This design was run with modified .lib files in place of the original ASAP7 PDK's. Gate delays, capacitances and power were changed (see the excerpt below), so these are not the results of the original ASAP7. The PDK's .lef, .gds and wire RC files are unchanged.

## src/rtl/tpu_pkg.sv

```systemverilog
// Shared types and constants for the TPU UART host: FSM states, response status codes,
// length limits and the request-length clamp helpers.
package tpu_pkg;

  typedef enum logic [2:0] {
    StIdle,
    StSendCmd,
    StSendPayload,
    StWaitResp,
    StRespOut
  } host_state_e;

  localparam logic [1:0] ST_OK        = 2'b00;
  localparam logic [1:0] ST_TIMEOUT   = 2'b01;
  localparam logic [1:0] ST_FRAME_ERR = 2'b10;

  localparam logic [3:0] MAX_PAYLOAD_LEN = 4'd8;
  localparam logic [2:0] MAX_RESP_LEN    = 3'd4;

  function automatic logic [3:0] clamp_len(input logic [3:0] len);
    return (len > MAX_PAYLOAD_LEN) ? MAX_PAYLOAD_LEN : len;
  endfunction

  function automatic logic [2:0] clamp_resp_len(input logic [2:0] len);
    return (len > MAX_RESP_LEN) ? MAX_RESP_LEN : len;
  endfunction

endpackage

```

## src/rtl/uart_host_phy.sv

```systemverilog
// 8N1 UART PHY: TX serializer and RX synchronizer/deserializer with a byte-level interface.
// rx_start (confirmed start bit) exists only when TPU_UART_HOST_TIMEOUT_EN is defined.
module uart_host_phy #(
  parameter int unsigned BIT_CYC = 16
) (
  input  logic       clk,
  input  logic       rst,
  input  logic       tx_valid,
  output logic       tx_ready,
  input  logic [7:0] tx_data,
  output logic       uart_tx,
  input  logic       uart_rx,
  output logic       rx_valid,
  input  logic       rx_ready,
  output logic [7:0] rx_data,
  output logic       rx_frame_err
`ifdef TPU_UART_HOST_TIMEOUT_EN
  ,
  output logic       rx_start
`endif
);

  localparam int unsigned CntW = (BIT_CYC > 1) ? $clog2(BIT_CYC) : 1;
  localparam logic [CntW-1:0] BitLast  = CntW'((BIT_CYC > 0) ? BIT_CYC - 1 : 0);
  localparam logic [CntW-1:0] HalfLast = CntW'((BIT_CYC / 2 > 0) ? BIT_CYC / 2 - 1 : 0);

  // ---------------- TX ----------------
  logic            tx_active_q;
  logic [3:0]      tx_bit_q;
  logic [CntW-1:0] tx_cnt_q;
  logic [8:0]      tx_shift_q;
  logic            tx_q;
  logic            tx_bit_end;

  assign tx_bit_end = (tx_cnt_q == BitLast);
  // Ready during the final stop-bit cycle so the next frame starts with no idle gap.
  assign tx_ready   = !tx_active_q || (tx_bit_q == 4'd9 && tx_bit_end);
  assign uart_tx    = tx_q;

  always_ff @(posedge clk) begin
    if (!rst) begin
      tx_active_q <= 1'b0;
      tx_bit_q    <= '0;
      tx_cnt_q    <= '0;
      tx_shift_q  <= '1;
      tx_q        <= 1'b1;
    end else if (tx_valid && tx_ready) begin
      tx_active_q <= 1'b1;
      tx_bit_q    <= '0;
      tx_cnt_q    <= '0;
      tx_shift_q  <= {1'b1, tx_data};
      tx_q        <= 1'b0;
    end else if (tx_active_q) begin
      if (tx_bit_end) begin
        tx_cnt_q <= '0;
        if (tx_bit_q == 4'd9) begin
          tx_active_q <= 1'b0;
          tx_q        <= 1'b1;
        end else begin
          tx_bit_q   <= tx_bit_q + 4'd1;
          tx_q       <= tx_shift_q[0];
          tx_shift_q <= {1'b1, tx_shift_q[8:1]};
        end
      end else begin
        tx_cnt_q <= tx_cnt_q + 1'b1;
      end
    end
  end

  // ---------------- RX ----------------
  logic            sync1_q, sync2_q, prev_q;
  logic            rx_active_q;
  logic [3:0]      rx_bit_q;
  logic [CntW-1:0] rx_cnt_q;
  logic [7:0]      rx_shift_q;
  logic            rx_done_q;
  logic            rx_err_q;
`ifdef TPU_UART_HOST_TIMEOUT_EN
  logic            rx_start_q;
  assign rx_start = rx_start_q;
`endif

  // A completed byte is offered for one cycle only; if not accepted it is dropped.
  assign rx_valid     = rx_done_q && rx_ready;
  assign rx_data      = rx_shift_q;
  assign rx_frame_err = rx_err_q;

  always_ff @(posedge clk) begin
    if (!rst) begin
      sync1_q     <= 1'b1;
      sync2_q     <= 1'b1;
      prev_q      <= 1'b1;
      rx_active_q <= 1'b0;
      rx_bit_q    <= '0;
      rx_cnt_q    <= '0;
      rx_shift_q  <= '0;
      rx_done_q   <= 1'b0;
      rx_err_q    <= 1'b0;
`ifdef TPU_UART_HOST_TIMEOUT_EN
      rx_start_q  <= 1'b0;
`endif
    end else begin
      sync1_q   <= uart_rx;
      sync2_q   <= sync1_q;
      prev_q    <= sync2_q;
      rx_done_q <= 1'b0;
`ifdef TPU_UART_HOST_TIMEOUT_EN
      rx_start_q <= 1'b0;
`endif
      if (!rx_active_q) begin
        if (prev_q && !sync2_q) begin
          rx_active_q <= 1'b1;
          rx_cnt_q    <= '0;
          rx_bit_q    <= '0;
        end
      end else if (rx_bit_q == 4'd0) begin
        // Confirm the start bit at half a bit period; glitches return to idle.
        if (rx_cnt_q == HalfLast) begin
          rx_cnt_q <= '0;
          if (!sync2_q) begin
            rx_bit_q <= 4'd1;
`ifdef TPU_UART_HOST_TIMEOUT_EN
            rx_start_q <= 1'b1;
`endif
          end else begin
            rx_active_q <= 1'b0;
          end
        end else begin
          rx_cnt_q <= rx_cnt_q + 1'b1;
        end
      end else begin
        if (rx_cnt_q == BitLast) begin
          rx_cnt_q <= '0;
          if (rx_bit_q == 4'd9) begin
            rx_active_q <= 1'b0;
            rx_done_q   <= 1'b1;
            rx_err_q    <= !sync2_q;
          end else begin
            rx_shift_q <= {sync2_q, rx_shift_q[7:1]};
            rx_bit_q   <= rx_bit_q + 4'd1;
          end
        end else begin
          rx_cnt_q <= rx_cnt_q + 1'b1;
        end
      end
    end
  end

endmodule

```

## src/rtl/tpu_uart_host.sv

```systemverilog
// Host-side UART command engine: sends a command byte plus payload, then collects a response.
// Define TPU_UART_HOST_TIMEOUT_EN to build the response watchdog (status 01).
module tpu_uart_host
  import tpu_pkg::*;
#(
  parameter int unsigned CLOCK_FREQ     = 100_000_000,
  parameter int unsigned BAUD_RATE      = 115200,
  parameter int unsigned TIMEOUT_CYCLES = 1_000_000
) (
  input  logic        clk,
  input  logic        rst,
  input  logic        req_valid,
  output logic        req_ready,
  input  logic [7:0]  req_cmd,
  input  logic [63:0] req_payload,
  input  logic [3:0]  req_len,
  input  logic [2:0]  req_resp_len,
  output logic        uart_tx,
  input  logic        uart_rx,
  output logic        rsp_valid,
  input  logic        rsp_ready,
  output logic [31:0] rsp_data,
  output logic [1:0]  rsp_status,
  output logic        busy
);

  localparam int unsigned BIT_CYC = CLOCK_FREQ / BAUD_RATE;

  host_state_e state_q, state_d;
  logic [63:0] payload_q, payload_d;
  logic [3:0]  len_q, len_d;
  logic [2:0]  resp_len_q, resp_len_d;
  logic [3:0]  idx_q, idx_d;
  logic [2:0]  rx_cnt_q, rx_cnt_d;
  logic [31:0] rsp_data_q, rsp_data_d;
  logic [1:0]  rsp_status_q, rsp_status_d;

  logic       tx_valid, tx_ready, phy_tx;
  logic [7:0] tx_data;
  logic       rx_valid, rx_ready, rx_frame_err;
  logic [7:0] rx_data;
`ifdef TPU_UART_HOST_TIMEOUT_EN
  logic        rx_start;
  logic [31:0] wd_q, wd_d;
`endif

  uart_host_phy #(
    .BIT_CYC (BIT_CYC)
  ) u_phy (
    .clk          (clk),
    .rst          (rst),
    .tx_valid     (tx_valid),
    .tx_ready     (tx_ready),
    .tx_data      (tx_data),
    .uart_tx      (phy_tx),
    .uart_rx      (uart_rx),
    .rx_valid     (rx_valid),
    .rx_ready     (rx_ready),
    .rx_data      (rx_data),
    .rx_frame_err (rx_frame_err)
`ifdef TPU_UART_HOST_TIMEOUT_EN
    ,
    .rx_start     (rx_start)
`endif
  );

  // Line and ready are forced while reset is held, not just after the first reset edge.
  assign uart_tx    = phy_tx | ~rst;
  assign req_ready  = rst && (state_q == StIdle);
  assign rsp_valid  = (state_q == StRespOut);
  assign rsp_data   = rsp_data_q;
  assign rsp_status = rsp_status_q;
  assign busy       = (state_q != StIdle);

  always_comb begin
    state_d      = state_q;
    payload_d    = payload_q;
    len_d        = len_q;
    resp_len_d   = resp_len_q;
    idx_d        = idx_q;
    rx_cnt_d     = rx_cnt_q;
    rsp_data_d   = rsp_data_q;
    rsp_status_d = rsp_status_q;
    tx_valid     = 1'b0;
    tx_data      = req_cmd;
    rx_ready     = 1'b0;
`ifdef TPU_UART_HOST_TIMEOUT_EN
    wd_d         = wd_q;
`endif

    unique case (state_q)
      StIdle: begin
        tx_valid = req_valid && req_ready;
        if (req_valid && req_ready) begin
          payload_d    = req_payload;
          len_d        = clamp_len(req_len);
          resp_len_d   = clamp_resp_len(req_resp_len);
          idx_d        = '0;
          rsp_data_d   = '0;
          rsp_status_d = ST_OK;
          state_d      = StSendCmd;
        end
      end

      // idx_q counts payload bytes already handed to the PHY.
      StSendCmd, StSendPayload: begin
        tx_data = payload_q[{idx_q[2:0], 3'b000} +: 8];
        if (tx_ready) begin
          if (idx_q < len_q) begin
            tx_valid = 1'b1;
            idx_d    = idx_q + 4'd1;
            state_d  = StSendPayload;
          end else if (resp_len_q == 3'd0) begin
            state_d = StRespOut;
          end else begin
            rx_cnt_d = '0;
            state_d  = StWaitResp;
`ifdef TPU_UART_HOST_TIMEOUT_EN
            wd_d     = '0;
`endif
          end
        end
      end

      StWaitResp: begin
        rx_ready = 1'b1;
`ifdef TPU_UART_HOST_TIMEOUT_EN
        wd_d = rx_start ? 32'd0 : wd_q + 32'd1;
`endif
        if (rx_valid) begin
          rsp_data_d[{rx_cnt_q[1:0], 3'b000} +: 8] = rx_data;
          if (rx_frame_err) begin
            rsp_status_d = ST_FRAME_ERR;
            state_d      = StRespOut;
          end else if (rx_cnt_q + 3'd1 == resp_len_q) begin
            state_d = StRespOut;
          end else begin
            rx_cnt_d = rx_cnt_q + 3'd1;
          end
        end
`ifdef TPU_UART_HOST_TIMEOUT_EN
        if (state_d == StWaitResp && !rx_start && wd_q == 32'(TIMEOUT_CYCLES - 1)) begin
          rsp_status_d = ST_TIMEOUT;
          state_d      = StRespOut;
        end
`endif
      end

      StRespOut: begin
        if (rsp_ready) state_d = StIdle;
      end

      default: state_d = StIdle;
    endcase
  end

  always_ff @(posedge clk) begin
    if (!rst) begin
      state_q      <= StIdle;
      payload_q    <= '0;
      len_q        <= '0;
      resp_len_q   <= '0;
      idx_q        <= '0;
      rx_cnt_q     <= '0;
      rsp_data_q   <= '0;
      rsp_status_q <= ST_OK;
`ifdef TPU_UART_HOST_TIMEOUT_EN
      wd_q         <= '0;
`endif
    end else begin
      state_q      <= state_d;
      payload_q    <= payload_d;
      len_q        <= len_d;
      resp_len_q   <= resp_len_d;
      idx_q        <= idx_d;
      rx_cnt_q     <= rx_cnt_d;
      rsp_data_q   <= rsp_data_d;
      rsp_status_q <= rsp_status_d;
`ifdef TPU_UART_HOST_TIMEOUT_EN
      wd_q         <= wd_d;
`endif
    end
  end

endmodule

```

## config.mk

```make
export PLATFORM = asap7
export DESIGN_NAME = tpu_uart_host
export DESIGN_NICKNAME = d
export VERILOG_FILES = /design/src/rtl/tpu_pkg.sv /design/src/rtl/uart_host_phy.sv /design/src/rtl/tpu_uart_host.sv
export SDC_FILE = /design/constraint.sdc
export NUM_CORES = 1
export LEC_CHECK = 0
export ABC_AREA = 1
export BUFFER_PORTS_ARGS = -buffer_cell BUFx2_ASAP7_75t_R
export CORE_UTILIZATION = 45
export CORNER = TC
export DETAILED_ROUTE_END_ITERATION = 8
export PLACE_DENSITY_LB_ADDON = 0.1
export SLEW_MARGIN = 10
export SYNTH_ARGS = -nofsm -noshare
export SYNTH_HDL_FRONTEND = slang
export SYNTH_HIERARCHICAL = 1
export SYNTH_MINIMUM_KEEP_SIZE = 0
export SYNTH_SLANG_ARGS = --single-unit
export TC_NLDM_LIB_FILES = /design/modified/asap7sc7p5t_AO_RVT_TT_nldm_211120.lib /design/modified/asap7sc7p5t_INVBUF_RVT_TT_nldm_220122.lib /design/modified/asap7sc7p5t_OA_RVT_TT_nldm_211120.lib /design/modified/asap7sc7p5t_SIMPLE_RVT_TT_nldm_211120.lib /design/modified/asap7sc7p5t_SEQ_RVT_TT_nldm_220123.lib
export TNS_END_PERCENT = 1
```

## constraint.sdc

```tcl
# times in ps, capacitances in fF
create_clock -name clk -period 358 [get_ports clk]
set_input_delay 17.9 -clock clk [delete_from_list [all_inputs] [get_ports clk]]
set_output_delay 17.9 -clock clk [all_outputs]
set_load 2 [all_outputs]
```

## asap7_excerpts/config.mk

```make
# Excerpt of asap7/config.mk
# The design's config.mk overrides what is set with ?=.
export DONT_USE_CELLS          = *x1p*_ASAP7* *xp*_ASAP7*
export DONT_USE_CELLS          += SDF* ICG*
export MIN_ROUTING_LAYER       ?= M2
export MIN_CLK_ROUTING_LAYER   ?= M4
export MAX_ROUTING_LAYER       ?= M7
```

## asap7_excerpts/tech.lef

```lef
# Excerpt of asap7/lef/asap7_tech_1x_201209.lef
LAYER M1
  TYPE ROUTING ;
  DIRECTION VERTICAL ;
  PITCH 0.036 ;
  WIDTH 0.018 ;
END M1
LAYER M2
  TYPE ROUTING ;
  DIRECTION HORIZONTAL ;
  WIDTH 0.018 ;
  PITCH 0.045 0.036 ;
END M2
LAYER M3
  TYPE ROUTING ;
  DIRECTION VERTICAL ;
  PITCH 0.036 ;
  WIDTH 0.018 ;
END M3
LAYER M4
  TYPE ROUTING ;
  DIRECTION HORIZONTAL ;
  PITCH 0.048 ;
  WIDTH 0.024 ;
END M4
LAYER M5
  TYPE ROUTING ;
  DIRECTION VERTICAL ;
  PITCH 0.048 ;
  WIDTH 0.024 ;
END M5
LAYER M6
  TYPE ROUTING ;
  DIRECTION HORIZONTAL ;
  PITCH 0.064 ;
  WIDTH 0.032 ;
END M6
LAYER M7
  TYPE ROUTING ;
  DIRECTION VERTICAL ;
  PITCH 0.064 ;
  WIDTH 0.032 ;
  TYPE ROUTING ;
  DIRECTION VERTICAL ;
END M7
# Excerpt of asap7/lef/asap7sc7p5t_28_R_1x_220121a.lef
SITE asap7sc7p5t
  CLASS CORE ;
  SIZE 0.054 BY 0.270 ;
END asap7sc7p5t
```

## asap7_excerpts/setRC.tcl

```tcl
# Excerpt of asap7/setRC.tcl
# kohm/um and fF/um, for estimates until the routed wires are extracted.
set_layer_rc -layer M2 -resistance 4.62311E-02 -capacitance 1.84542E-01
set_layer_rc -layer M3 -resistance 3.63251E-02 -capacitance 1.53955E-01
set_layer_rc -layer M4 -resistance 2.03083E-02 -capacitance 1.89434E-01
set_layer_rc -layer M5 -resistance 1.93005E-02 -capacitance 1.71593E-01
set_layer_rc -layer M6 -resistance 1.18619E-02 -capacitance 1.76146E-01
set_layer_rc -layer M7 -resistance 1.25311E-02 -capacitance 1.47030E-01
set_wire_rc -signal -resistance 3.23151E-02 -capacitance 1.73323E-01
set_wire_rc -clock -resistance 5.13971E-02 -capacitance 1.44549E-01
```

## asap7_excerpts/modified/cells.lib

```liberty
/* modified .lib (not the original values) */
/* An excerpt, not the whole library; the values are the modified ones that the flow read. It holds,
   for a selection of cell families, the type with the most total area after synthesis of the first
   run. Some cells of the worst setup path after synthesis of the first run are included. Some of
   that path's arcs have their delay table, with only the index points near the path's slews and
   loads. The other tables are samples, cut to their first index points. All files have the units
   and conditions of the first. Everything else is left out. */
/* /design/modified/asap7sc7p5t_AO_RVT_TT_nldm_211120.lib (modified) */
library (asap7sc7p5t_AO_RVT_TT_nldm_211120) {
  delay_model : table_lookup;
  capacitive_load_unit (1,ff);
  leakage_power_unit : "1pW";
  time_unit : "1ps";
  voltage_unit : "1V";
  nom_voltage : 0.7;
  lu_table_template (delay_template_7x7_x1) {
    variable_1 : input_net_transition;
    variable_2 : total_output_net_capacitance;
  }
  cell (AO21x1_ASAP7_75t_R) {
    area : 0.08748;
    leakage_power () {
      value : 105.56;
    }
    pin (Y) {
      direction : output;
      function : "(A1 * A2) + (B)";
      max_capacitance : 46.08;
    }
    pin (A1) {
      direction : input;
      capacitance : 0.494862;
    }
    pin (A2) {
      direction : input;
      capacitance : 0.507318;
    }
    pin (B) {
      direction : input;
      capacitance : 0.507956;
    }
  }
  cell (AOI21x1_ASAP7_75t_R) {
    area : 0.11664;
    pin (Y) {
      direction : output;
      function : "(!A1 * !B) + (!A2 * !B)";
      max_capacitance : 23.04;
      timing () {
        related_pin : "A1";
        timing_sense : negative_unate;
        timing_type : combinational;
        cell_rise (delay_template_7x7_x1) {
          index_1 ("5, 10, 20");
          index_2 ("2.88, 5.76");
          values ( \
            "16.575, 26.6679", \
            "17.7592, 27.9019", \
            "20.0317, 30.2715" \
          );
        }
      }
    }
    pin (A1) {
      direction : input;
      capacitance : 0.990143;
    }
    pin (A2) {
      direction : input;
      capacitance : 0.857327;
    }
    pin (B) {
      direction : input;
      capacitance : 1.00959;
    }
  }
}
/* /design/modified/asap7sc7p5t_INVBUF_RVT_TT_nldm_220122.lib (modified) */
library (asap7sc7p5t_INVBUF_RVT_TT_nldm_211120) {
  lu_table_template (delay_template_7x7_x1) {
    variable_1 : input_net_transition;
    variable_2 : total_output_net_capacitance;
  }
  cell (BUFx2_ASAP7_75t_R) {
    area : 0.0729;
    pin (Y) {
      direction : output;
      function : "A";
      max_capacitance : 92.16;
      timing () {
        related_pin : "A";
        timing_sense : positive_unate;
        timing_type : combinational;
        cell_fall (delay_template_7x7_x1) {
          index_1 ("10, 20, 40");
          index_2 ("5.76, 11.52");
          values ( \
            "32.1916, 43.1285", \
            "36.1775, 47.2297", \
            "43.7374, 54.7184" \
          );
        }
      }
    }
    pin (A) {
      direction : input;
      capacitance : 0.512908;
    }
  }
  cell (BUFx3_ASAP7_75t_R) {
    area : 0.08748;
    leakage_power () {
      value : 257.841;
    }
    pin (Y) {
      direction : output;
      function : "A";
      max_capacitance : 92.16;
    }
    pin (A) {
      direction : input;
      capacitance : 0.604406;
    }
  }
  cell (INVx1_ASAP7_75t_R) {
    area : 0.04374;
    leakage_power () {
      value : 31.7185;
    }
    pin (Y) {
      direction : output;
      function : "!A";
      max_capacitance : 46.08;
    }
    pin (A) {
      direction : input;
      capacitance : 0.650924;
    }
  }
  cell (INVx2_ASAP7_75t_R) {
    area : 0.05832;
    pin (Y) {
      direction : output;
      function : "!A";
      max_capacitance : 92.16;
      timing () {
        related_pin : "A";
        timing_sense : negative_unate;
        timing_type : combinational;
        cell_fall (delay_template_7x7_x1) {
          index_1 ("40, 80");
          index_2 ("2.88, 5.76");
          values ( \
            "17.6202, 24.7161", \
            "23.3642, 33.2933" \
          );
        }
      }
    }
    pin (A) {
      direction : input;
      capacitance : 1.25245;
    }
  }
}
/* /design/modified/asap7sc7p5t_OA_RVT_TT_nldm_211120.lib (modified) */
library (asap7sc7p5t_OA_RVT_TT_nldm_211120) {
  lu_table_template (delay_template_7x7_x1) {
    variable_1 : input_net_transition;
    variable_2 : total_output_net_capacitance;
  }
  cell (OAI21x1_ASAP7_75t_R) {
    area : 0.11664;
    leakage_power () {
      value : 166.701;
    }
    pin (Y) {
      direction : output;
      function : "(!A1 * !A2) + (!B)";
      max_capacitance : 46.08;
      timing () {
        related_pin : "A2";
        timing_sense : negative_unate;
        timing_type : combinational;
        cell_fall (delay_template_7x7_x1) {
          index_1 ("10, 20, 40");
          index_2 ("1.44, 2.88");
          values ( \
            "9.34406, 12.7896", \
            "11.2034, 14.8175", \
            "14.0568, 18.2397" \
          );
        }
      }
    }
    pin (A1) {
      direction : input;
      capacitance : 0.978912;
    }
    pin (A2) {
      direction : input;
      capacitance : 0.838197;
    }
    pin (B) {
      direction : input;
      capacitance : 1.10061;
    }
  }
}
/* /design/modified/asap7sc7p5t_SIMPLE_RVT_TT_nldm_211120.lib (modified) */
library (asap7sc7p5t_SIMPLE_RVT_TT_nldm_211120) {
  lu_table_template (delay_template_7x7_x1) {
    variable_1 : input_net_transition;
    variable_2 : total_output_net_capacitance;
  }
  power_lut_template (power_template_7x7_x1) {
    variable_1 : input_transition_time;
    variable_2 : total_output_net_capacitance;
  }
  cell (AND3x1_ASAP7_75t_R) {
    area : 0.08748;
    leakage_power () {
      value : 123.935;
    }
    pin (Y) {
      direction : output;
      function : "(A * B * C)";
      max_capacitance : 46.08;
      timing () {
        related_pin : "C";
        timing_sense : positive_unate;
        timing_type : combinational;
        cell_rise (delay_template_7x7_x1) {
          index_1 ("10, 20");
          index_2 ("0.72, 1.44");
          values ( \
            "23.7987, 27.4662", \
            "25.5151, 29.1729" \
          );
        }
      }
    }
    pin (A) {
      direction : input;
      capacitance : 0.448214;
    }
    pin (B) {
      direction : input;
      capacitance : 0.420291;
    }
    pin (C) {
      direction : input;
      capacitance : 0.41974;
    }
  }
  cell (NAND2x1_ASAP7_75t_R) {
    area : 0.08748;
    leakage_power () {
      value : 71.1637;
    }
    pin (Y) {
      direction : output;
      function : "(!A) + (!B)";
      max_capacitance : 46.08;
      internal_power () {
        related_pin : "B";
        rise_power (power_template_7x7_x1) {
          index_1 ("5, 10");
          index_2 ("0.72, 1.44");
          values ( \
            "0.149299, 0.155238", \
            "0.143426, 0.148079" \
          );
        }
      }
    }
    pin (A) {
      direction : input;
      capacitance : 1.0595;
    }
    pin (B) {
      direction : input;
      capacitance : 1.05965;
    }
  }
  cell (NAND3x1_ASAP7_75t_R) {
    area : 0.16038;
    pin (Y) {
      direction : output;
      function : "(!A) + (!B) + (!C)";
      max_capacitance : 46.08;
      timing () {
        related_pin : "C";
        timing_sense : negative_unate;
        timing_type : combinational;
        cell_rise (delay_template_7x7_x1) {
          index_1 ("10, 20");
          index_2 ("0.72, 1.44");
          values ( \
            "12.4688, 14.8835", \
            "15.3513, 17.6586" \
          );
        }
      }
    }
    pin (A) {
      direction : input;
      capacitance : 1.38413;
    }
    pin (B) {
      direction : input;
      capacitance : 1.34855;
    }
    pin (C) {
      direction : input;
      capacitance : 1.29256;
    }
  }
  cell (NOR2x1_ASAP7_75t_R) {
    area : 0.08748;
    leakage_power () {
      value : 108.323;
    }
    pin (Y) {
      direction : output;
      function : "(!A * !B)";
      max_capacitance : 46.08;
      timing () {
        related_pin : "B";
        timing_sense : negative_unate;
        timing_type : combinational;
        cell_fall (delay_template_7x7_x1) {
          index_1 ("10, 20, 40");
          index_2 ("0.72, 1.44, 2.88");
          values ( \
            "8.1548, 10.3875, 14.8003", \
            "10.5139, 13.3507, 17.8803", \
            "13.7505, 17.617, 23.5839" \
          );
        }
      }
      internal_power () {
        related_pin : "B";
        rise_power (power_template_7x7_x1) {
          index_1 ("5, 10, 20");
          index_2 ("0.72, 1.44, 2.88");
          values ( \
            "0.255451, 0.260457, 0.264055", \
            "0.247352, 0.255055, 0.257192", \
            "0.241791, 0.245896, 0.250457" \
          );
        }
      }
    }
    pin (A) {
      direction : input;
      capacitance : 0.941278;
    }
    pin (B) {
      direction : input;
      capacitance : 0.956149;
    }
  }
  cell (OR3x1_ASAP7_75t_R) {
    area : 0.08748;
    leakage_power () {
      value : 70.1384;
    }
    pin (Y) {
      direction : output;
      function : "(A) + (B) + (C)";
      max_capacitance : 46.08;
      timing () {
        related_pin : "A";
        timing_sense : positive_unate;
        timing_type : combinational;
        cell_rise (delay_template_7x7_x1) {
          index_1 ("5, 10");
          index_2 ("0.72, 1.44");
          values ( \
            "13.0386, 16.0377", \
            "14.6808, 17.6742" \
          );
        }
      }
    }
    pin (A) {
      direction : input;
      capacitance : 0.615169;
    }
    pin (B) {
      direction : input;
      capacitance : 0.575184;
    }
    pin (C) {
      direction : input;
      capacitance : 0.575482;
    }
  }
  cell (TIELOx1_ASAP7_75t_R) {
    area : 0.04374;
    leakage_power () {
      value : 1.19202;
    }
    pin (L) {
      direction : output;
      function : "0";
    }
  }
  cell (XOR2x2_ASAP7_75t_R) {
    area : 0.16038;
    leakage_power () {
      value : 172.292;
    }
    pin (Y) {
      direction : output;
      function : "(A * !B) + (!A * B)";
      max_capacitance : 92.16;
      timing () {
        related_pin : "A";
        timing_sense : positive_unate;
        timing_type : combinational;
        when : "!B";
        cell_rise (delay_template_7x7_x1) {
          index_1 ("5, 10");
          index_2 ("1.44, 2.88, 5.76");
          values ( \
            "25.533, 29.8633, 37.2847", \
            "26.8701, 31.1975, 38.6188" \
          );
        }
      }
    }
    pin (A) {
      direction : input;
      capacitance : 0.819545;
    }
    pin (B) {
      direction : input;
      capacitance : 0.865108;
    }
  }
}
/* /design/modified/asap7sc7p5t_SEQ_RVT_TT_nldm_220123.lib (modified) */
library (asap7sc7p5t_SEQ_RVT_TT_nldm_220123) {
  lu_table_template (delay_template_7x7) {
    variable_1 : input_net_transition;
    variable_2 : total_output_net_capacitance;
  }
  power_lut_template (passive_power_template_7x1) {
    variable_1 : input_transition_time;
  }
  cell (DFFHQNx1_ASAP7_75t_R) {
    area : 0.2916;
    leakage_power () {
      value : 255.008;
    }
    pin (QN) {
      direction : output;
      function : "IQN";
      max_capacitance : 46.08;
      timing () {
        related_pin : "CLK";
        timing_sense : non_unate;
        timing_type : rising_edge;
        cell_rise (delay_template_7x7) {
          index_1 ("5, 10");
          index_2 ("2.88, 5.76");
          values ( \
            "59.6949, 73.0025", \
            "61.4278, 74.7336" \
          );
        }
      }
    }
    pin (CLK) {
      direction : input;
      capacitance : 0.498473;
      internal_power () {
        when : "(!D * !QN)";
        fall_power (passive_power_template_7x1) {
          index_1 ("5, 10");
          values ( \
            "0.556622, 0.553293" \
          );
        }
      }
    }
    pin (D) {
      direction : input;
      capacitance : 0.586763;
    }
    ff (IQN,IQNN) {
      clocked_on : "CLK";
      next_state : "!D";
    }
  }
}
```

The following results are with the modified .lib, not the original.
Word level (Yosys, flattened, before mapping)
Index checks and enable logic that the tools add are counted.
Storage, ports and cells
  register bits: 167
  bits of input ports: 84
  output and inout bits: 38
Operators by class
  $add $sub $neg: 7
  $lt $le $gt $ge: 3
  equal/unequal tests: 26
  shift-type cells: 3
  muxes and demuxes: 68
  bitwise operators: 7
  reduce and logical (&&, ||, !) cells: 34
Operators by type and width (number)
  $mux 32: 2
  $pmux 32 s2: 1
  $shiftx 64x7->8: 1
  $mux 10: 6
  $mux 3: 15
  $mux 4: 11
  $mux 8: 5
  $bwmux 32: 1
  $shift 8x7->32 const A: 1
  $shiftx 8x7->32: 1
  $add 10x1->10 const B: 2
  $eq 10x10->1 const B: 2
  $mux 1: 19
  $reduce_and 4->1: 4
  $add 4x1->4 const B: 3
  $ne 2x2->1 const B: 6
  $ne 3x3->1 const B: 4
  $pmux 3 s4: 1
  $reduce_bool 2->1: 6
  $eq 10x9->1 const B: 1
  $ne 2x1->1 const B: 5
  $reduce_and 5->1: 2
  $reduce_and 3->1: 3
  $eq 4x4->1 const B: 2
  27 further kinds: 44

Depth between registers and ports, before layout
Gate-level depths: netlist of the first run.
  depth after elaboration: 8
  mapped depth: 14

Cells and area by module
The synthesis of the first run kept the hierarchy.
By module, submodules not included
  tpu_uart_host: instances 1, cells an instance 761, area each 92.452 um^2, seq. area each 33.242 um^2
  uart_host_phy: instances 1, cells an instance 385, area each 46.058 um^2, seq. area each 15.163 um^2

Worst setup path before layout of the first run
Ideal clock, no wire load.
  path kind: reg-to-reg
  start: reg u_phy.tx_cnt_q[9]
  end: reg u_phy.tx_q, in the netlist u_phy/uart_tx
  data arrival time: 340.1 ps
  slack: -3.5 ps
  stages on the path, launching flop included: 15
  buffers on the path: 2
  period minus slack after synthesis: 361.5 ps
  path through: DFFHQNx1 -> NOR2x2 -> INVx2 -> NOR2x1 -> NAND3x1 -> OAI21x1 -> BUFx12f -> AND2x2 -> AOI21x1 -> INVx2 -> BUFx2 -> NAND2x1 -> AND3x1 -> NOR2x1 -> OAI21x1
Between the ends
  cells in the longest elaborated chain, start to end: 8
Ends and longest elaborated chain
  start: declaration: RTL line uart_host_phy.sv:30  | logic [CntW-1:0] tx_cnt_q;
  start signal: assignment: RTL line uart_host_phy.sv:65  | tx_cnt_q <= tx_cnt_q + 1'b1;
  $eq 10x10->1 *: RTL line uart_host_phy.sv:35  | assign tx_bit_end = (tx_cnt_q == BitLast);
  $logic_and 1x1->1 *: RTL line uart_host_phy.sv:37  | assign tx_ready = !tx_active_q || (tx_bit_q == 4'd9 && tx_bit_end);
  $logic_or 1x1->1 *: RTL line uart_host_phy.sv:37
  net tx_ready: RTL line tpu_uart_host.sv:38  | logic tx_valid, tx_ready, phy_tx;
  $mux 1 *: RTL line tpu_uart_host.sv:108  | if (tx_ready) begin
  $pmux 1 s2 *: RTL line tpu_uart_host.sv:91  | unique case (state_q)
  net tx_valid: RTL line tpu_uart_host.sv:38
  $logic_and 1x1->1 *: RTL line uart_host_phy.sv:47  | end else if (tx_valid && tx_ready) begin
  $reduce_bool 2->1 (no line)
  $reduce_and 2->1 (no line)
  end signal: assignment: RTL line uart_host_phy.sv:61  | tx_q <= tx_shift_q[0];
  end: declaration: RTL line uart_host_phy.sv:32  | logic tx_q;
Mark *: on every way through the listed nets, which the timed path passes. The rest lies on a longest branch.
A chain may end at the register's enable or synchronous reset.

Worst setup path in the final report of the first run
  start: reg state_q[2]
  end: reg payload_q[28]
Between the ends
  cells in the longest elaborated chain, start to end: 4
Ends and longest elaborated chain
  start: declaration: RTL line tpu_uart_host.sv:29  | host_state_e state_q, state_d;
  start signal: assignment: RTL line tpu_uart_host.sv:159  | state_q <= StIdle;
  start signal: assignment: RTL line tpu_uart_host.sv:171  | state_q <= state_d;
  $logic_not 3->1 *: RTL line tpu_uart_host.sv:69, tpu_uart_host.sv:91
  $logic_and 1x1->1: RTL line tpu_uart_host.sv:69  | assign req_ready = rst && (state_q == StIdle);
  $logic_and 1x1->1: RTL line tpu_uart_host.sv:94  | if (req_valid && req_ready) begin
  $reduce_and 2->1 (no line) *
  end signal: assignment: RTL line tpu_uart_host.sv:172  | payload_q <= payload_d;
  end: declaration: RTL line tpu_uart_host.sv:30  | logic [63:0] payload_q, payload_d;
Mark *: on every way between the ends. The rest lies on a longest branch, timed or not.

Use of the excerpt's cells after synthesis of the first run
Instances and area
  DFFHQNx1: number 166, area of all instances 48.406 um^2
  NAND2x1: number 155, area of all instances 13.559 um^2
  NOR2x1: number 108, area of all instances 9.448 um^2
  OAI21x1: number 74, area of all instances 8.631 um^2
  INVx1: number 151, area of all instances 6.605 um^2
  AO21x1: number 71, area of all instances 6.211 um^2
  AOI21x1: number 46, area of all instances 5.365 um^2
  BUFx3: number 56, area of all instances 4.899 um^2
  NAND3x1: number 24, area of all instances 3.849 um^2
  BUFx2: number 41, area of all instances 2.989 um^2
  AND3x1: number 30, area of all instances 2.624 um^2
  OR3x1: number 29, area of all instances 2.537 um^2
  XOR2x2: number 8, area of all instances 1.283 um^2
  INVx2: number 7, area of all instances 0.408 um^2
  TIELOx1: number 1, area of all instances 0.044 um^2
  types not in the excerpt (22): number 179, area of all instances 21.651 um^2
  all cells: number 1146, area of all instances 138.510 um^2

Worst setup path after synthesis of the first run, arc by arc
Ideal clock, no wire load.
Start of the path
  path kind: reg-to-reg
  launch clock arrival: 0.0 ps
Arcs
  DFFHQNx1: arc CLK->QN, edge in and out rise->rise, input transition 0.0 ps, fanout 4, load 4.37 fF, cell delay 64.8 ps, output arrival 64.8 ps
  NOR2x2: arc A->Y, edge in and out rise->fall, input transition 49.3 ps, fanout 2, load 2.48 fF, cell delay 20.2 ps, output arrival 85.1 ps
  INVx2: arc A->Y, edge in and out fall->rise, input transition 20.5 ps, fanout 1, load 0.96 fF, cell delay 10.1 ps, output arrival 95.2 ps
  NOR2x1: arc B->Y, edge in and out rise->fall, input transition 10.5 ps, fanout 1, load 1.23 fF, cell delay 9.9 ps, output arrival 105.0 ps
  NAND3x1: arc C->Y, edge in and out fall->rise, input transition 14.1 ps, fanout 1, load 0.84 fF, cell delay 14.0 ps, output arrival 119.1 ps
  OAI21x1: arc A2->Y, edge in and out rise->fall, input transition 16.4 ps, fanout 1, load 2.25 fF, cell delay 12.5 ps, output arrival 131.6 ps
  BUFx12f: arc A->Y, edge in and out fall->fall, input transition 18.4 ps, fanout 11, load 12.00 fF, cell delay 26.7 ps, output arrival 158.3 ps
  AND2x2: arc A->Y, edge in and out fall->fall, input transition 14.3 ps, fanout 2, load 2.01 fF, cell delay 24.1 ps, output arrival 182.3 ps
  AOI21x1: arc A1->Y, edge in and out fall->rise, input transition 12.3 ps, fanout 5, load 5.16 fF, cell delay 26.3 ps, output arrival 208.7 ps
  INVx2: arc A->Y, edge in and out rise->fall, input transition 46.5 ps, fanout 5, load 4.60 fF, cell delay 23.1 ps, output arrival 231.7 ps
  BUFx2: arc A->Y, edge in and out fall->fall, input transition 26.0 ps, fanout 10, load 11.03 fF, cell delay 48.5 ps, output arrival 280.2 ps
  NAND2x1: arc B->Y, edge in and out fall->rise, input transition 46.3 ps, fanout 2, load 0.80 fF, cell delay 15.1 ps, output arrival 295.3 ps
  AND3x1: arc C->Y, edge in and out rise->rise, input transition 16.1 ps, fanout 1, load 0.96 fF, cell delay 26.1 ps, output arrival 321.4 ps
  NOR2x1: arc B->Y, edge in and out rise->fall, input transition 15.2 ps, fanout 1, load 1.10 fF, cell delay 10.7 ps, output arrival 332.1 ps
  OAI21x1: arc B->Y, edge in and out fall->rise, input transition 20.1 ps, fanout 1, load 0.59 fF, cell delay 8.0 ps, output arrival 340.1 ps
At the end point
  data arrival time: 340.1 ps
  data required time: 336.6 ps
  slack: -3.5 ps

The following results are with the modified .lib, not the original.
==> results by group, run 1 <==
Run status
  – Result of the run: complete, no violations

Place
  – Post-DP HPWL: just under 2000 um
  – Final weighted congestion in routability-driven placement: ~0.54
  – Dpl cell area: about 140 um^2
  – Worst setup slack before clock tree synthesis: roughly 34 ps
  – # port buffers: 120

Logic synthesis
  – Count of mapped cells out of synthesis: roughly 1100
  – Synth Net Count: ~1200
  – Cell type contributing the most total cell area after synthesis: DFFHQNx1
  – Commonest cells in the synthesized netlist: DFFHQNx1, NAND2x1, INVx1
  – Average instance area after synthesis: 0.121 um^2
  – Yosys warns: 33
  – Synthesized area: 139 um^2
  – Count of distinct cell types in the synthesized netlist: 37
  – Top flip-flop cell by instance count after synthesis: DFFHQNx1
  – Synth async-reset ratio: 0%
  – Part of the Yosys area used for sequential elements: 34.9%
  – Area contributors post-synth: DFFHQNx1, NAND2x1, NOR2x1
  – Most numerous cell in the Yosys netlist: DFFHQNx1
  – Yosys reg bits: between 150 and 200
  – Top-area cell type share of the netlist area: a little over a third

Critical path
  – Nature of the critical path startpoint: flip-flop
  – Data arrival at the endpoint of the critical path: 417 ps
  – Critical Path Sink Type: flip-flop
  – Required time of the critical path: 442 ps
  – Number of stages on the worst setup path: 8
  – CP max stage delay: approximately 72 ps
  – Critical path class: reg -> reg
  – Critical path buffer and inverter count: 4
  – Critical path fanouts, max: 33
  – Top cell family by delay on the critical path: buffers and inverters
  – Crit path max-delay cell type: DFFHQNx1
  – Number of cells traversed by the worst register-to-register path: 8
  – Critical path, cell by cell: INVx1 -> NOR2x1 -> AND3x4 -> INVx4 -> BUFx6f -> NAND2x1 -> OA211x2 -> BUFx2

STA
  – Final hold violation count: 0
  – Final number of max-transition violations: 0
  – Total Neg Setup Slack: 0 ps
  – Unrepaired setup endpoints after global routing: false
  – Final critical path time including I/O delays and setup: around 330 ps
  – Post-route fraction of the period consumed by the critical path: 92.9%
  – Final WS setup: about 25 ps
  – Post-route clock skew: approximately 11 ps
  – Fmax: 3010 MHz
  – Worst hold margin: ~5.0 ps
  – Endpoints failing setup: 0
  – Worst max-slew margin expressed relative to the limit: 48.7%
  – Measured slew at the worst slew-check pin: around 160 ps

Clock network
  – Clock tree from TritonCTS: done
  – Clock Sinks: around 170
  – Root Driver: BUFx4
  – TritonCTS buffer count: 17
  – Resized Gates After CTS: 0
  – Maximum level of the CTS H-tree: 4
  – Setup Fix Bufs, Post-CTS: 0
  – Clock network latency to the later pin of the worst-skew pair: ~100 ps
  – Number of buffers on the longest clock path: 2
  – Clk pin slew, worst setup/hold paths: 22 ps

Layout
  – Area growth syn-to-layout: 23.1%
  – Fill cell total of the finished layout: about 1700
  – Number of inserted diodes: 0
  – Fraction of final layout cells with drive strength greater than 1: between 40% and 50%
  – Number of nets in the finished design: about 1600
  – Final std cell area, no fill: between 150 and 200 um^2

Die
  – Die Wd: between 15 and 20 um
  – Io pins: ~120
  – Vertical die dimension: just under 20 um
  – Initial Utilization: around 46%
  – Die ar.: around 380 um^2
  – Cell Rows: 64
  – Core box area: between 300 and 400 um^2

Drt
  – Vias per Instance: 6.40
  – Via count: approximately 10000
  – Number of nets with antenna violations after routing: 0
  – First-pass DRT Iterations: 3
  – Drt drc: 0
  – Drt total wl: 2940 um
  – Initial drt markers: 196
  – Average routed wire per standard cell: 1.81 um

Power
  – Highest ir drop seen on vdd: between 3 and 4 mV
  – Power Density: ~11000 nW/um^2
  – Leakage power of the design: approximately 170 nW

GRT
  – Maximum number of pins on one net before global-route repair: 71
  – Global-route wire length before repair: 4650 um
  – Total congestion overflow: 0
  – Via count of the first global-routing pass: 9893
  – Total global routing track utilization: 9.30%

Worst hold path
  – Worst min-delay path category: in -> reg
  – Worst hold stages: 7

Job
  – Max Cap Violations: 0
==> placed cells by master, fill, tap and decap left out, types with 4 or more instances in the layout <==
cell / synthesis / final
AOI221x1: 8 / 8
INVx1: 151 / 151
INVx5: 0 / 4
OR3x1: 29 / 29
OAI21x1: 74 / 74
AO21x1: 71 / 71
AND4x1: 12 / 12
BUFx6f: 6 / 5
XOR2x2: 8 / 8
AOI21x1: 46 / 46
NOR2x1: 108 / 108
AND2x2: 13 / 13
BUFx10: 0 / 16
AND3x2: 6 / 6
DFFHQNx1: 166 / 166
OA21x2: 50 / 50
BUFx2: 41 / 399
NAND3x1: 24 / 24
NAND2x1: 155 / 155
NOR3x1: 5 / 5
BUFx3: 56 / 19
INVx2: 7 / 8
OA211x2: 49 / 49
OAI22x1: 9 / 9
AND3x1: 30 / 30
==> worst register-to-register path, stage by stage, from the launching register on <==
cell,delay [ps]
DFFHQNx1,72
INVx1,17
NOR2x1,17
AND3x4,47
INVx4,45
BUFx6f,51
NAND2x1,28
OA211x2,23
BUFx2,20
==> cell type report <==
cell class	count	area [um^2]	share of cell area (%)
inverters	160	7.17	4.21
clock buffers	17	3.37	1.98
clock inverters	15	3.03	1.78
tie cells	1	0.0437	0.0257
repair buffers	424	31.6	18.5
multi-input cells	711	73.1	42.9
well taps	128	3.73	2.19
flip-flops and latches	166	48.4	28.4
==> state kept, by name, indices dropped and copies added, names as in the netlist, 4 cells and up <==
register          cells
u_phy/tx_bit_q        4
u_phy/tx_shift_q      8
idx_q                 4
payload_q            64
u_phy/rx_cnt_q       10
len_q                 4
rsp_data             32
u_phy/tx_cnt_q       10
u_phy/rx_data         8
u_phy/rx_bit_q        4
==> kinds of logic (layout without fill, tap and decap cells) <==
family	count (synthesis)	after routing	share of synthesized area [%]
flip-flops	166	166	34.9
XOR/XNOR	9	9	1.04
AND/OR/NAND/NOR	392	392	26.9
buffers and inverters	268	616	12.2
other	1	1	0.0316
AO/OA/AOI/OAI	310	310	24.8
==> what timing repair did <==
item	CTS	global route
hold buffers	262	18
hold endpoints to repair	114	18
setup endpoints to repair	0	0
==> metal layers <==
layer | track usage, % | vias up | routed length, um
M1 | - | 4357 | -
M2 | 21.6 | 5541 | 1230
M3 | 19.1 | 418 | 1450
M4 | 2.34 | 60 | 185
M5 | 1.99 | 0 | 64
M6 | 0 | 0 | 0
M7 | 0 | - | 0
==> power by group <==
group	internal, mW	switching, mW	leakage [nW]	total [mW]
combinational	0.267	0.434	119	0.701
clock	0.152	0.273	7.88	0.425
sequential	0.684	0.0564	40.9	0.740
==> per-stage QoR <==
stage	cells	utilization, %	power (mW)
global placement	1310	47.5	1.40
CTS	1604	55.9	1.87
detailed placement	1310	47.5	1.40
global route	1622	56.4	1.94
floorplan	1146	-	1.34
finish	1622	56.4	1.87
==> worst paths after layout <==
| kind | start | to | slack, ps |
|---|---|---|---|
| max reg2reg | state_q[2] | payload_q[28] | 25 |
| min | rsp_ready | state_q[1] | 5 |
| max | state_q[2] | payload_q[28] | 25 |
| min reg2reg | u_phy/sync1_q | u_phy/sync2_q | 44 |
No activity file was read; power rests on OpenSTA's default activity.
==> run 2: changes to the inputs <==
--- a/config.mk
+++ b/config.mk
@@ -7,10 +7,12 @@
 export LEC_CHECK = 0
 export ABC_AREA = 1
 export BUFFER_PORTS_ARGS = -buffer_cell BUFx2_ASAP7_75t_R
+export CORE_MARGIN = 1
 export CORE_UTILIZATION = 45
 export CORNER = TC
 export DETAILED_ROUTE_END_ITERATION = 8
 export PLACE_DENSITY_LB_ADDON = 0.1
+export SKIP_LAST_GASP = 1
 export SLEW_MARGIN = 10
 export SYNTH_ARGS = -nofsm -noshare
 export SYNTH_HDL_FRONTEND = slang
==> constraint.sdc (replaced) <==
# times in ps, capacitances in fF
create_clock -name clk -period 345 [get_ports clk]
set_input_delay 17.25 -clock clk [delete_from_list [all_inputs] [get_ports clk]]
set_output_delay 17.25 -clock clk [all_outputs]
set_load 2 [all_outputs]
The following results are with the modified .lib, not the original.
==> results by group, run 2 (synthesis gave the netlist of run 1 again) <==
Layout
  – Footprint of the flip-flops and latches: just under 50 um^2
  – Area growth syn-to-layout: 22.8%
  – Number of inserted diodes: 0
  – Most frequent standard cell in the layout excluding fill and tap cells: BUFx2
  – Register with the highest flop count: payload_q
  – Fraction of final layout cells with drive strength greater than 1: between 40% and 50%
  – Max FFs per register: 64
  – Final std cell area, no fill: around 170 um^2
  – Commonest cells after routing, fill and taps aside: BUFx2, DFFHQNx1, NAND2x1, INVx1, NOR2x1
  – Fill cell total of the finished layout: approximately 1600
  – Number of nets in the finished design: 1569
  – Area of the multi-input gates: between 70 and 80 um^2
  – Post-layout instance count excluding filler cells: roughly 1600

STA
  – Unrepaired setup endpoints after global routing: true
  – Fmax: 2940 MHz
  – Post-route clock skew: around 9 ps
  – Endpoints failing setup: 0
  – Post-route fraction of the period consumed by the critical path: around 99%
  – Total Neg Setup Slack: 0 ps
  – Final number of max-transition violations: 0
  – Measured slew at the worst slew-check pin: between 150 and 200 ps
  – Final critical path time including I/O delays and setup: 341 ps
  – Final hold violation count: 0
  – Worst max-slew margin expressed relative to the limit: a little under half

Drt
  – Drt total wl: a little under 3000 um
  – M3 wire len: approximately 1500 um
  – M2 Wirelength: 1220 um
  – Number of nets with antenna violations after routing: 0
  – Routed length on M4: 182 um
  – Drt drc: 0
  – Average routed wire per standard cell: roughly 1.8 um
  – First-pass DRT Iterations: 4
  – Initial drt markers: between 150 and 200
  – Vias per Instance: about 6.4
  – Via count: roughly 10000

Die
  – Core box area: just over 300 um^2
  – Vertical die dimension: between 15 and 20 um
  – Cell Rows: 64
  – Initial Utilization: between 40% and 50%
  – Io pins: between 100 and 150
  – Die Wd: ~20 um
  – Die ar.: ~380 um^2

Clock network
  – Maximum level of the CTS H-tree: 4
  – Clock tree from TritonCTS: done
  – Root Driver: BUFx4
  – Clock Sinks: 166
  – Clock network latency to the later pin of the worst-skew pair: 100 ps
  – Setup Fix Bufs, Post-CTS: 0
  – TritonCTS buffer count: 17
  – Clk pin slew, worst setup/hold paths: roughly 21 ps
  – Number of buffers on the longest clock path: 2

Power
  – Power Density: 11200 nW/um^2
  – Overall power consumption: between 1.5 and 2 mW
  – Leakage power of the design: 168 nW
  – Highest ir drop seen on vdd: ~4.6 mV

Job
  – Max Cap Violations: 0

Critical path
  – Crit path max-delay cell type: DFFHQNx2
  – Data arrival at the endpoint of the critical path: about 430 ps
  – Critical path fanouts, max: 36
  – Required time of the critical path: roughly 430 ps
  – CP max stage delay: 77 ps
  – Critical path class: reg -> reg
  – Critical Path Sink Type: flip-flop
  – Critical path, cell by cell: INVx1 -> NOR2x1 -> AND3x4 -> INVx4 -> BUFx6f -> AND3x1 -> AO21x1 -> BUFx2
  – Nature of the critical path startpoint: flip-flop

GRT
  – Total global routing track utilization: a little under a tenth
  – Total congestion overflow: 0
  – Via count of the first global-routing pass: roughly 10000
  – Global-route wire length before repair: 4730 um
  – Maximum number of pins on one net before global-route repair: 63

Place
  – Final weighted congestion in routability-driven placement: between 0.5 and 0.6
  – # port buffers: 120
  – Post-DP HPWL: between 1500 and 2000 um
  – Dpl cell area: between 100 and 150 um^2
  – Total placed cells including tap cells: about 1300

Worst hold path
  – Worst min-delay path category: in -> reg

Run status
  – Result of the run: complete, no violations
-- run 2: layout make-up --
type	instances	share of cell area (%)
clock inverter	14	1.42
sequential	166	28.5
clock buffer	17	1.98
tap	128	2.19
tie	1	0.0257
multi-input combinational	711	43.0
inverter	160	4.22
timing repair buffer	428	18.7
-- run 2: worst max-delay path, delay by kind of cell (launching register included) --
kind	cells	cell delay [ps]
compound gates	1	15
buf+inv	4	119
simple gates	3	93
flops	1	77
-- run 2: routing by layer --
| metal | GRT usage [%] | vias up | part of all wire, % |
|---|---|---|---|
| M1 | - | 4364 | - |
| M2 | 21.8 | 5582 | 42 |
| M3 | 19.4 | 417 | 50 |
| M4 | 2.47 | 63 | 6.2 |
| M5 | 2.24 | 0 | 2.2 |
| M6 | 0 | 0 | 0 |
| M7 | 0 | - | 0 |
-- run 2: stage by stage --
stage	hold WS [ps]	setup slack, ps	utilization, %
finish	5.53	4.41	56.3
global route	-0.317	-4.39	56.3
CTS	-2.51	15.4	55.8
detailed placement	42.3	34.2	47.4
global placement	42.2	35.1	47.4
floorplan	23.7	-2.80	-
-- run 2: final timing paths --
path | slack [ps] | end | startpoint | cells after the start
max | 4 | payload_q[52] | state_q[2] | 8
min | 6 | payload_q[48] | req_payload[48] | 5
max reg2reg | 4 | payload_q[52] | state_q[2] | 8
min reg2reg | 39 | u_phy/sync2_q | u_phy/sync1_q | 1
-- run 2: power breakdown --
| group | leakage (nW) | switching [mW] | internal, mW | total [mW] |
|---|---|---|---|---|
| Sequential | 40.9 | 0.0593 | 0.710 | 0.769 |
| Clock | 7.41 | 0.261 | 0.149 | 0.410 |
| Combinational | 119 | 0.449 | 0.278 | 0.727 |
| Total | 168 | 0.769 | 1.14 | 1.91 |
-- run 2: what timing repair did --
item                                    4_1_cts  5_1_grt
endpoints found under the hold margin        98       17
gates resized for setup                       0        2
endpoints found under the setup margin        0       40
hold buffers                                269       17
